--- src/rtl/instr_fetch_unit.sv ---
// Instruction fetch: PC, IMEM requests, 2-entry instruction queue.
// Optional FETCH_PERF_EN adds pop and stall counters.
module instr_fetch_unit #(
  parameter int          ADDR_W   = 10,
  parameter logic [31:0] RESET_PC = 32'h0000_0000
) (
  input  logic              CLK,
  input  logic              RESET,
  output logic              imem_rd,
  output logic [ADDR_W-1:0] imem_addr,
  input  logic [31:0]       imem_q,
  input  logic              redirect,
  input  logic [31:0]       redirect_pc,
  output logic              instr_valid,
  input  logic              instr_ready,
  output logic [31:0]       instr,
  output logic [6:0]        opcode,
  output logic [31:0]       instr_pc
`ifdef FETCH_PERF_EN
  ,
  output logic [31:0]       perf_instr,
  output logic [31:0]       perf_stall
`endif
);

  typedef enum logic [1:0] {
    ARRANQUE,
    EJECUTA,
    VACIA
  } state_t;

  state_t      state;
  state_t      state_nx;
  logic [31:0] pc;
  logic        inflight;
  logic [31:0] fly_pc;
  logic [1:0]  cnt;
  logic [31:0] q0_i;
  logic [31:0] q0_pc;
  logic [31:0] q1_i;
  logic [31:0] q1_pc;
  logic [31:0] last_i;
  logic [31:0] last_pc;
  logic        land;
  logic        pop;
  logic        issue;
  logic [2:0]  occ;

  // The returning IMEM word acts as a live tail entry for 1-cycle latency.
  assign land        = inflight & (state != VACIA);
  assign instr_valid = (cnt != 2'd0) | land;
  assign pop         = instr_valid & instr_ready;
  assign occ         = {1'b0, cnt} + {2'b00, inflight};
  assign imem_addr   = pc[ADDR_W+1:2];
  assign imem_rd     = issue;
  assign opcode      = instr[6:0];

  // Head select: stored entry, else landing word, else hold last shown.
  always_comb begin
    instr    = last_i;
    instr_pc = last_pc;
    if (cnt != 2'd0) begin
      instr    = q0_i;
      instr_pc = q0_pc;
    end else if (land) begin
      instr    = imem_q;
      instr_pc = fly_pc;
    end
  end

  // Next state and issue decision; redirect overrides both.
  always_comb begin
    state_nx = state;
    issue    = 1'b0;
    unique case (state)
      ARRANQUE: state_nx = EJECUTA;
      EJECUTA, VACIA: begin
        state_nx = EJECUTA;
        issue    = occ < (3'd2 + {2'b00, pop});
      end
      default: state_nx = ARRANQUE;
    endcase
    if (redirect) begin
      state_nx = VACIA;
      issue    = 1'b0;
    end
  end

  // State, PC and in-flight tracking.
  always_ff @(posedge CLK) begin
    if (RESET) begin
      state    <= ARRANQUE;
      pc       <= RESET_PC;
      inflight <= 1'b0;
      fly_pc   <= '0;
    end else begin
      state <= state_nx;
      if (redirect) begin
        pc       <= redirect_pc & ~32'd3;
        inflight <= 1'b0;
      end else begin
        inflight <= issue;
        if (issue) begin
          pc     <= pc + 32'd4;
          fly_pc <= pc;
        end
      end
    end
  end

  // Queue storage: drop head on pop, append landing word if not consumed.
  always_ff @(posedge CLK) begin
    if (RESET) begin
      cnt   <= 2'd0;
      q0_i  <= '0;
      q0_pc <= '0;
      q1_i  <= '0;
      q1_pc <= '0;
    end else if (redirect) begin
      cnt <= 2'd0;
    end else begin
      unique case (cnt)
        2'd0: begin
          if (land && !pop) begin
            q0_i  <= imem_q;
            q0_pc <= fly_pc;
            cnt   <= 2'd1;
          end
        end
        2'd1: begin
          if (pop && land) begin
            q0_i  <= imem_q;
            q0_pc <= fly_pc;
          end else if (pop) begin
            cnt <= 2'd0;
          end else if (land) begin
            q1_i  <= imem_q;
            q1_pc <= fly_pc;
            cnt   <= 2'd2;
          end
        end
        2'd2: begin
          if (pop) begin
            q0_i  <= q1_i;
            q0_pc <= q1_pc;
            cnt   <= 2'd1;
          end
        end
        default: cnt <= 2'd0;
      endcase
    end
  end

  // Remember the presented word so the outputs hold while empty.
  always_ff @(posedge CLK) begin
    if (RESET) begin
      last_i  <= '0;
      last_pc <= '0;
    end else begin
      last_i  <= instr;
      last_pc <= instr_pc;
    end
  end

`ifdef FETCH_PERF_EN
  // Free-running pop and stall counters; only RESET clears them.
  always_ff @(posedge CLK) begin
    if (RESET) begin
      perf_instr <= '0;
      perf_stall <= '0;
    end else begin
      if (pop && !redirect)
        perf_instr <= perf_instr + 32'd1;
      if (instr_valid && !instr_ready)
        perf_stall <= perf_stall + 32'd1;
    end
  end
`endif

endmodule

--- config.mk ---
export PLATFORM = ihp-sg13g2
export DESIGN_NAME = instr_fetch_unit
export DESIGN_NICKNAME = d
export VERILOG_FILES = /design/src/rtl/instr_fetch_unit.sv
export SDC_FILE = /design/constraint.sdc
export NUM_CORES = 1
export LEC_CHECK = 0
export BUFFER_PORTS_ARGS = -buffer_cell sg13g2_buf_2
export CAP_MARGIN = 20
export CELL_PAD_IN_SITES_DETAIL_PLACEMENT = 1
export CELL_PAD_IN_SITES_GLOBAL_PLACEMENT = 1
export CORE_MARGIN = 20
export CORE_UTILIZATION = 52
export DETAILED_ROUTE_END_ITERATION = 7
export PLACE_DENSITY = 0.91
export SYNTH_ARGS = -nofsm -noshare
export SYNTH_HDL_FRONTEND = slang
export SYNTH_SLANG_ARGS = --single-unit
--- constraint.sdc ---
create_clock -name CLK -period 3.5 [get_ports CLK]
set_input_delay 0.35 -clock CLK [delete_from_list [all_inputs] [get_ports CLK]]
set_output_delay 0.35 -clock CLK [all_outputs]
set_load 0.01 [all_outputs]
# [Word level (Yosys, flattened, before mapping)]
# Cells that the tools add are included.
[op_classes] magnitude_cmp=1 mux=24 eq_ne=10 reduce_logical=15 bitwise_logic=6 add_sub_neg=3
[ops] operator="2-to-1 mux 32 bit" count=12
[ops] operator="one-hot mux 32 bit (3 select lines)" count=2
[ops] operator="adder 32 x 3 -> 32 bit, second input constant" count=1
[ops] operator="2-to-1 mux 2 bit" count=6
[ops] operator="!= test 2 bit, second input constant" count=5
[ops] operator="AND reduction 5 bit" count=2
[ops] operator="one-hot mux 2 bit (3 select lines)" count=1
[ops] operator="equality test 2 x 1 -> 1 bit, second input constant" count=2
[ops] operator="equality test 2 bit, second input constant" count=2
[ops] operator="logical NOT 2 bit" count=2
[ops] operator="AND reduction 4 bit" count=1
[ops] operator="nonzero test 2 bit" count=2
[ops] operator="OR reduction 2 bit" count=2
[ops] operator="adder 2 x 1 -> 3 bit" count=1
[ops] operator="adder 2 x 1 -> 3 bit, first input constant" count=1
[ops] operator="< comparator 3 bit" count=1
[ops] operator="2-to-1 mux 1 bit" count=3
[ops] operator="!= test 3 bit, second input constant" count=1
[ops] operator="NOT 1 bit" count=3
[ops] operator="nonzero test 3 bit" count=1
[ops] operator="OR reduction 3 bit" count=1
[ops] operator="AND 1 bit" count=2
[ops] operator="logical AND 1 bit" count=2
[ops] operator="AND reduction 2 bit" count=1
[ops] operator="2 further kinds" count=2
[totals] output_inout_bits=83 ff_bits=261 wordCells=72

# [Longest topological paths before layout]
# Gate-level depths: netlist of run 1.
[logic_depth] word_depth=10 ltp_mapped=9 ltp_nobuf=5

# [Least setup slack after synthesis of run 1]
# OpenSTA, ideal clock, no wires.
[synth_path] kind="input to output" start="input port instr_ready" end="output port imem_rd" n_path_buf=4 arrival_ns=1.083 path_stages=7 setup_slack_ns=2.067 cell_sequence="buf_8 > nand2b_1 > a21o_1 > buf_4 > a221oi_1 > buf_4 > buf_8"
[synth_between] elab_chain_cells=5
[synth_lines] element="start: declaration" line_no="15" text="input logic instr_ready,"
[synth_lines] element="AND 1 bit" line_no="52" text="assign pop = instr_valid & instr_ready;"
[synth_lines] element="adder 2 x 1 -> 3 bit" line_no="79" text="issue = occ < (3'd2 + {2'b00, pop});"
[synth_lines] element="< comparator 3 bit" line_no="79"
[synth_lines] element="2-to-1 mux 1 bit" line_no="75" text="unique case (state)"
[synth_lines] element="2-to-1 mux 1 bit" line_no="83" text="if (redirect) begin"
[synth_lines] element="end: declaration" line_no="9" text="output logic imem_rd,"
# Every way passes these cells.

# [Worst setup path after layout of run 1]
[layout_path] start="register cnt[0]" end="output port opcode[4]"
[layout_between] elab_chain_cells=2
[layout_lines] element="start: declaration" line_no="37" text="logic [1:0] cnt;"
[layout_lines] element="start signal: assignment" line_no="114" text="cnt <= 2'd0;"
[layout_lines] element="start signal: assignment" line_no="120" text="cnt <= 2'd0;"
[layout_lines] element="start signal: assignment" line_no="127" text="cnt <= 2'd1;"
[layout_lines] element="nonzero test 2 bit" line_no="62" text="if (cnt != 2'd0) begin"
[layout_lines] element="2-to-1 mux 32 bit" line_no="62"
[layout_lines] element="end: declaration" line_no="17" text="output logic [6:0] opcode,"
# Every way passes these cells.

==> results.toml, run 1 <==
[sta]
timing.final.crit_share_pct = 67.3
setup_violations = 0
maxSlewViolCount = 0
finalHoldViolCount = 0
fin_worst_skew_ns = 0.00915
fmaxAchievable_mhz = 425
tightestPinTransition_ns = 0.531
maxSlewHeadroom_pct = 78.8
rsz0062_at_grt = "no"
fin_hold_ws_ns = 0.231
drv_fanout = 0
setup_slack_ns = 1.15
period_needed_ns = 2.35
tns_ns = 0

[hold_path]
hp-class = "in2reg"
holdPathStages = 2
hp-start = "instr_ready"
min_to = "cnt[1]"

[pwr]
vdd_ir_drop_max_uv = 8310
power_frac_comb_pct = 4.6
p_clk_share_pct = 35.6
p_leak_nw = 965
p_int_w = 0.00565
p_sw_share_pct = 16.0
pwr-share-seq_pct = 59.8
powerDensity_nw_per_um2 = 238
switchingPower_w = 0.00107

[worst_setup_path]
worst_ep_required_time_ns = 3.15
crit_start = "cnt[0]"
reg2regPathDepth = 8
crit_path_end_kind = "output port"
worst_r2r_endpoint = "q0_pc[30]"
timing.rr.start = "cnt[1]"
cp-start-kind = "register"
worstPathArrival_ns = 2.00
worstPathMaxFanout = 7
r2r_setup_slack_ns = 1.24
setup.worst_path.class = "reg2out"

[yosys]
syn_inst = 1343
ys_seq_elements = 253
avgSynthCellArea_um2 = 17.7
yosysUniqueCellTypes = 29
synth_warnings = 1
syn_area_um2 = 23700
yosysSeqAreaShare_pct = 52.2

[die]
num_tap_cells = 0
die_h_um = 254
row_count = 55
die_w_um = 254
dieArea_um2 = 64300
core_area_um2 = 44300
pin_count = 151
initial_utilization_pct = 53.6

[clocking]
postCtsSetupBuffers = 0
clockRootBuffer = "buf_8"
h-tree-depth = 3
clk_pin_slew_ns = 0.03
clk_latency_ns = 0.30
cts_buffers = 41
cts_tree = "built"
numClockSinks = 253
cts_resized = 0
clockBufferDepth = 3
holdBufCountCts = 0

[drt]
vias = 10500
routed_wl_um = 52100
drtIter0Drc = 504
drt-vias-per-instance = 5.85
drc = 0
wl_per_cell_um = 29.1
first_pass_iters = 5
ant_nets = 0

[final_layout]
n_antenna_cell = 0
area_growth_syn_to_layout_pct = 19.0
multi_input_area_um2 = 9950
layout_common_cells = "253 x dfrbpq_1, 253 x tiehi, 189 x mux2_1, 175 x nand2_1"
drive_above_1_share_pct = 10.9
fillCellCount = 2846
regArea_um2 = 12400
final_nets = 1857

[flow_run]
cap_viol_max_count = 0

[grt]
first_global_vias = 11000
antenna_found_initial = 0
grt_pass1_wl_um = 80900
grt_max_degree = 9
grtUsageTotal_pct = 10.6
grt.overflow.total = 0

[run_status]
outcome = "finished clean"

[placed_design]
place.port_buffers = 148
place_hpwl_um = 37800
post-place-ws_ns = 1.29
place_congestion = 0.526
## registers in the layout (all words and copies together), names as in the netlist
register	count
last_i	32
last_pc	32
q0_i	32
q1_i	32
fly_pc	30
pc	30
q0_pc	30
q1_pc	30
cnt	2
state	2
inflight	1
## final cells by class
class | instances | share of cell area, %
flip-flops and latches | 253 | 43.9
tie cells | 253 | 6.50
clock buffers | 42 | 5.97
multi-input cells | 944 | 35.2
repair buffers | 282 | 8.21
inverters | 14 | 0.270
## power by group through the flow
stage / sequential, W / clock (W) / combinational, W
CTS: 0.00402 / 0.00240 / 0.000299
global placement: 0.00405 / 0 / 0.000283
floorplan: 0.00403 / 0 / 0.000212
global route: 0.00402 / 0.00250 / 0.000341
finish: 0.00402 / 0.00239 / 0.000306
detailed placement: 0.00405 / 0 / 0.000293
## metrics by stage
stage,total power (W),std cells,area [um^2],utilization (%)
after global routing,0.00687,1788,28300,63.8
after global placement,0.00433,1746,26600,60.0
after detailed placement,0.00434,1746,26600,60.0
final,0.00672,1788,28300,63.8
after floorplan,0.00425,1595,25600,-
after CTS,0.00672,1788,28300,63.8
## critical path, stage by stage, from the launching register on
cell and delay, ns:
dfrbpq_1 0.24, nor2_1 0.43, buf_2 0.26, buf_1 0.19, buf_1 0.24, mux2_1 0.25, buf_2 0.11
## cells in the mapped netlist
cell,instances,share of area (%)
buf_4,13,0.79
nor3_1,79,3.0
inv_1,14,0.32
buf_2,31,1.2
nand2b_1,33,1.3
xor2_1,1,0.061
nand4_1,11,0.50
dfrbpq_1,253,52
mux2_1,189,14
tiehi,1,0.031
xnor2_1,6,0.37
or4_1,3,0.18
a221oi_1,9,0.55
and2_1,71,2.7
nand2_1,175,5.4
and3_1,7,0.37
buf_1,74,2.3
nor2b_1,5,0.19
nand3_1,15,0.57
nor4_1,12,0.55
and4_1,9,0.55
a21o_1,7,0.37
nor2_1,150,4.6
o21ai_1,26,0.99
or2_1,11,0.42
a21oi_1,123,4.7
buf_8,13,1.3
nand2b_2,1,0.061
nor3_2,1,0.069
## per-layer routing
layer   global-route usage, %  wire length (um)
Metal4                  0.107              1250
Metal5                      0                 3
Metal3                   15.5             21100
Metal2                   28.0             29800
## cells by family (layout without fill, tap and decap cells)
logic type / count (synthesis) / in the layout / synth area share, %
simple gates: 583 / 583 / 20.4
flops: 253 / 253 / 52.2
mux: 189 / 189 / 14.4
compound gates: 165 / 165 / 6.62
buf+inv: 145 / 338 / 5.85
xor+xnor: 7 / 7 / 0.428
other cells: 1 / 253 / 0.0306
## how the worst max path moves through the flow
stage	endpoint	depth (start not counted)
after floorplan	imem_rd	7
after global placement	fly_pc[28]	10
after detailed placement	fly_pc[24]	10
after CTS	instr[15]	6
after global routing	instr[15]	6
final	opcode[4]	6
No activity file was read; power rests on OpenSTA's default activity.
==> run 2: changes to the inputs <==
--- a/config.mk
+++ b/config.mk
@@ -10,9 +10,9 @@
 export CELL_PAD_IN_SITES_DETAIL_PLACEMENT = 1
 export CELL_PAD_IN_SITES_GLOBAL_PLACEMENT = 1
 export CORE_MARGIN = 20
-export CORE_UTILIZATION = 52
+export CORE_UTILIZATION = 48
 export DETAILED_ROUTE_END_ITERATION = 7
-export PLACE_DENSITY = 0.91
+export PLACE_DENSITY = 0.85
 export SYNTH_ARGS = -nofsm -noshare
 export SYNTH_HDL_FRONTEND = slang
 export SYNTH_SLANG_ARGS = --single-unit
==> constraint.sdc (replaced) <==
create_clock -name CLK -period 2.3 [get_ports CLK]
set_input_delay 0.23 -clock CLK [delete_from_list [all_inputs] [get_ports CLK]]
set_output_delay 0.23 -clock CLK [all_outputs]
set_load 0.01 [all_outputs]
==> run 2 against run 1 <==
  * Die area up 7.0%
  * Worst hold slack worse by 0.11 ns
  * Clock power up 52%
  * Sequential power up 52%
  * Via count down 3.8%
  * Cell count up 0.22%
  * Worst setup slack worse by 0.82 ns
==> results.toml, run 2 (synthesized netlist as in run 1, its figures left out) <==
[clocking]
numClockSinks = 253
holdBufCountCts = 0
clockBufferDepth = 3
clk_latency_ns = 0.29
cts_resized = 0
clk_pin_slew_ns = 0.02
postCtsSetupBuffers = 0
cts_tree = "built"
h-tree-depth = 3
cts_buffers = 41
clockRootBuffer = "buf_8"

[drt]
drtIter0Drc = 430
routed_wl_um = 49500
ant_nets = 0
drc = 0
drt-vias-per-instance = 5.61
vias = 10100
first_pass_iters = 4
wl_per_cell_um = 27.6

[pwr]
pwr-share-seq_pct = 59.9
power_frac_comb_pct = 4.5
p_int_w = 0.00859
switchingPower_w = 0.00162
p_sw_share_pct = 15.8
p_clk_share_pct = 35.6
p_leak_nw = 1240
powerDensity_nw_per_um2 = 361
vdd_ir_drop_max_uv = 6500

[final_layout]
n_antenna_cell = 0
layout_common_cells = "253 x dfrbpq_1, 253 x tiehi, 189 x mux2_1, 175 x nand2_1, 155 x buf_2"
drive_above_1_share_pct = 11.2
final_nets = 1861
area_growth_syn_to_layout_pct = 19.2
fillCellCount = 3186

[die]
die_h_um = 262
pin_count = 151
die_w_um = 262
initial_utilization_pct = 48.8
core_area_um2 = 48600
row_count = 58
dieArea_um2 = 68800
num_tap_cells = 0

[worst_setup_path]
crit_chain = "nand2b_2 -> nand2_1 -> buf_1 -> buf_1 -> mux2_1 -> mux2_1 -> buf_2"
worst_ep_required_time_ns = 2.07
setup.worst_path.class = "reg2out"
reg2regPathDepth = 8
worstPathArrival_ns = 1.75
slowest_stage = "buf_1"
critPathMaxStageDelay_ns = 0.28
crit_path_end_kind = "output port"
worstPathMaxFanout = 8
cp-start-kind = "register"

[grt]
grt_pass1_wl_um = 77200
antenna_found_initial = 0
grt.overflow.total = 0
first_global_vias = 11000
grt_max_degree = 9
grtUsageTotal_pct = 9.39

[sta]
tightestPinTransition_ns = 0.292
rsz0062_at_grt = "no"
drv_fanout = 0
fin_hold_ws_ns = 0.122
fin_worst_skew_ns = 0.00695
setup_violations = 0
maxSlewHeadroom_pct = 88.4
finalHoldViolCount = 0
tns_ns = 0
maxSlewViolCount = 0
timing.final.crit_share_pct = 86.0
fmaxAchievable_mhz = 506
period_needed_ns = 1.98

[placed_design]
place.port_buffers = 148
place_hpwl_um = 38200
place_congestion = 0.517

[run_status]
outcome = "finished clean"

[flow_run]
cap_viol_max_count = 0

[hold_path]
hp-class = "in2reg"
holdPathStages = 2
-- run 2: changes by cell type in the layout (fill, tap and decap cells not counted), sizes merged --
cell  delta
buf      +4
-- run 2: power groups by stage --
stage	combinational, W	sequential (W)	clock, W
after CTS	0.000459	0.00611	0.00366
after global placement	0.000438	0.00616	0
after detailed placement	0.000453	0.00616	0
final	0.000464	0.00611	0.00363
after floorplan	0.000323	0.00614	0
after global routing	0.000517	0.00612	0.00382
-- run 2: path summary, 6_finish.rpt --
check	endpoint	startpoint	slack, ns
max	instr[30]	state[0]	0.32
max reg2reg	q0_i[1]	cnt[1]	0.56
min reg2reg	q1_i[26]	q1_i[26]	0.30
min	cnt[1]	instr_ready	0.12
-- run 2: routing by layer --
layer   global-route usage [%]  vias to the layer above  routed length [um]
Metal5                       0                        -                   0
Metal4                  0.0818                        0                 798
Metal3                    13.9                      108               20100
Metal2                    24.7                     4582               28600
Metal1                       -                     5371                   -
-- run 2: per-stage QoR --
stage / area (um^2) / setup slack (ns) / instances / utilization, % / power (W)
final: 28300 / 0.322 / 1792 / 58.2 / 0.0102
after global routing: 28300 / 0.123 / 1792 / 58.2 / 0.0105
after CTS: 28300 / 0.259 / 1792 / 58.2 / 0.0102
after detailed placement: 26600 / 0.551 / 1750 / 54.7 / 0.00661
after global placement: 26600 / 0.580 / 1750 / 54.7 / 0.00660
after floorplan: 25600 / 0.990 / 1595 / - / 0.00646
-- run 2: cell type report --
type	instances	area [um^2]	share of cell area (%)
flip-flops and latches	253	12400	43.8
multi-input cells	944	9950	35.1
repair buffers	286	2360	8.35
tie cells	253	1840	6.49
clock buffers	42	1690	5.96
inverters	14	76.2	0.269
-- run 2: critical path, delay by kind of cell (launching register included) --
family	cells	cell delay (ns)
flops	1	0.19
mux	2	0.36
buf+inv	3	0.62
simple gates	2	0.29
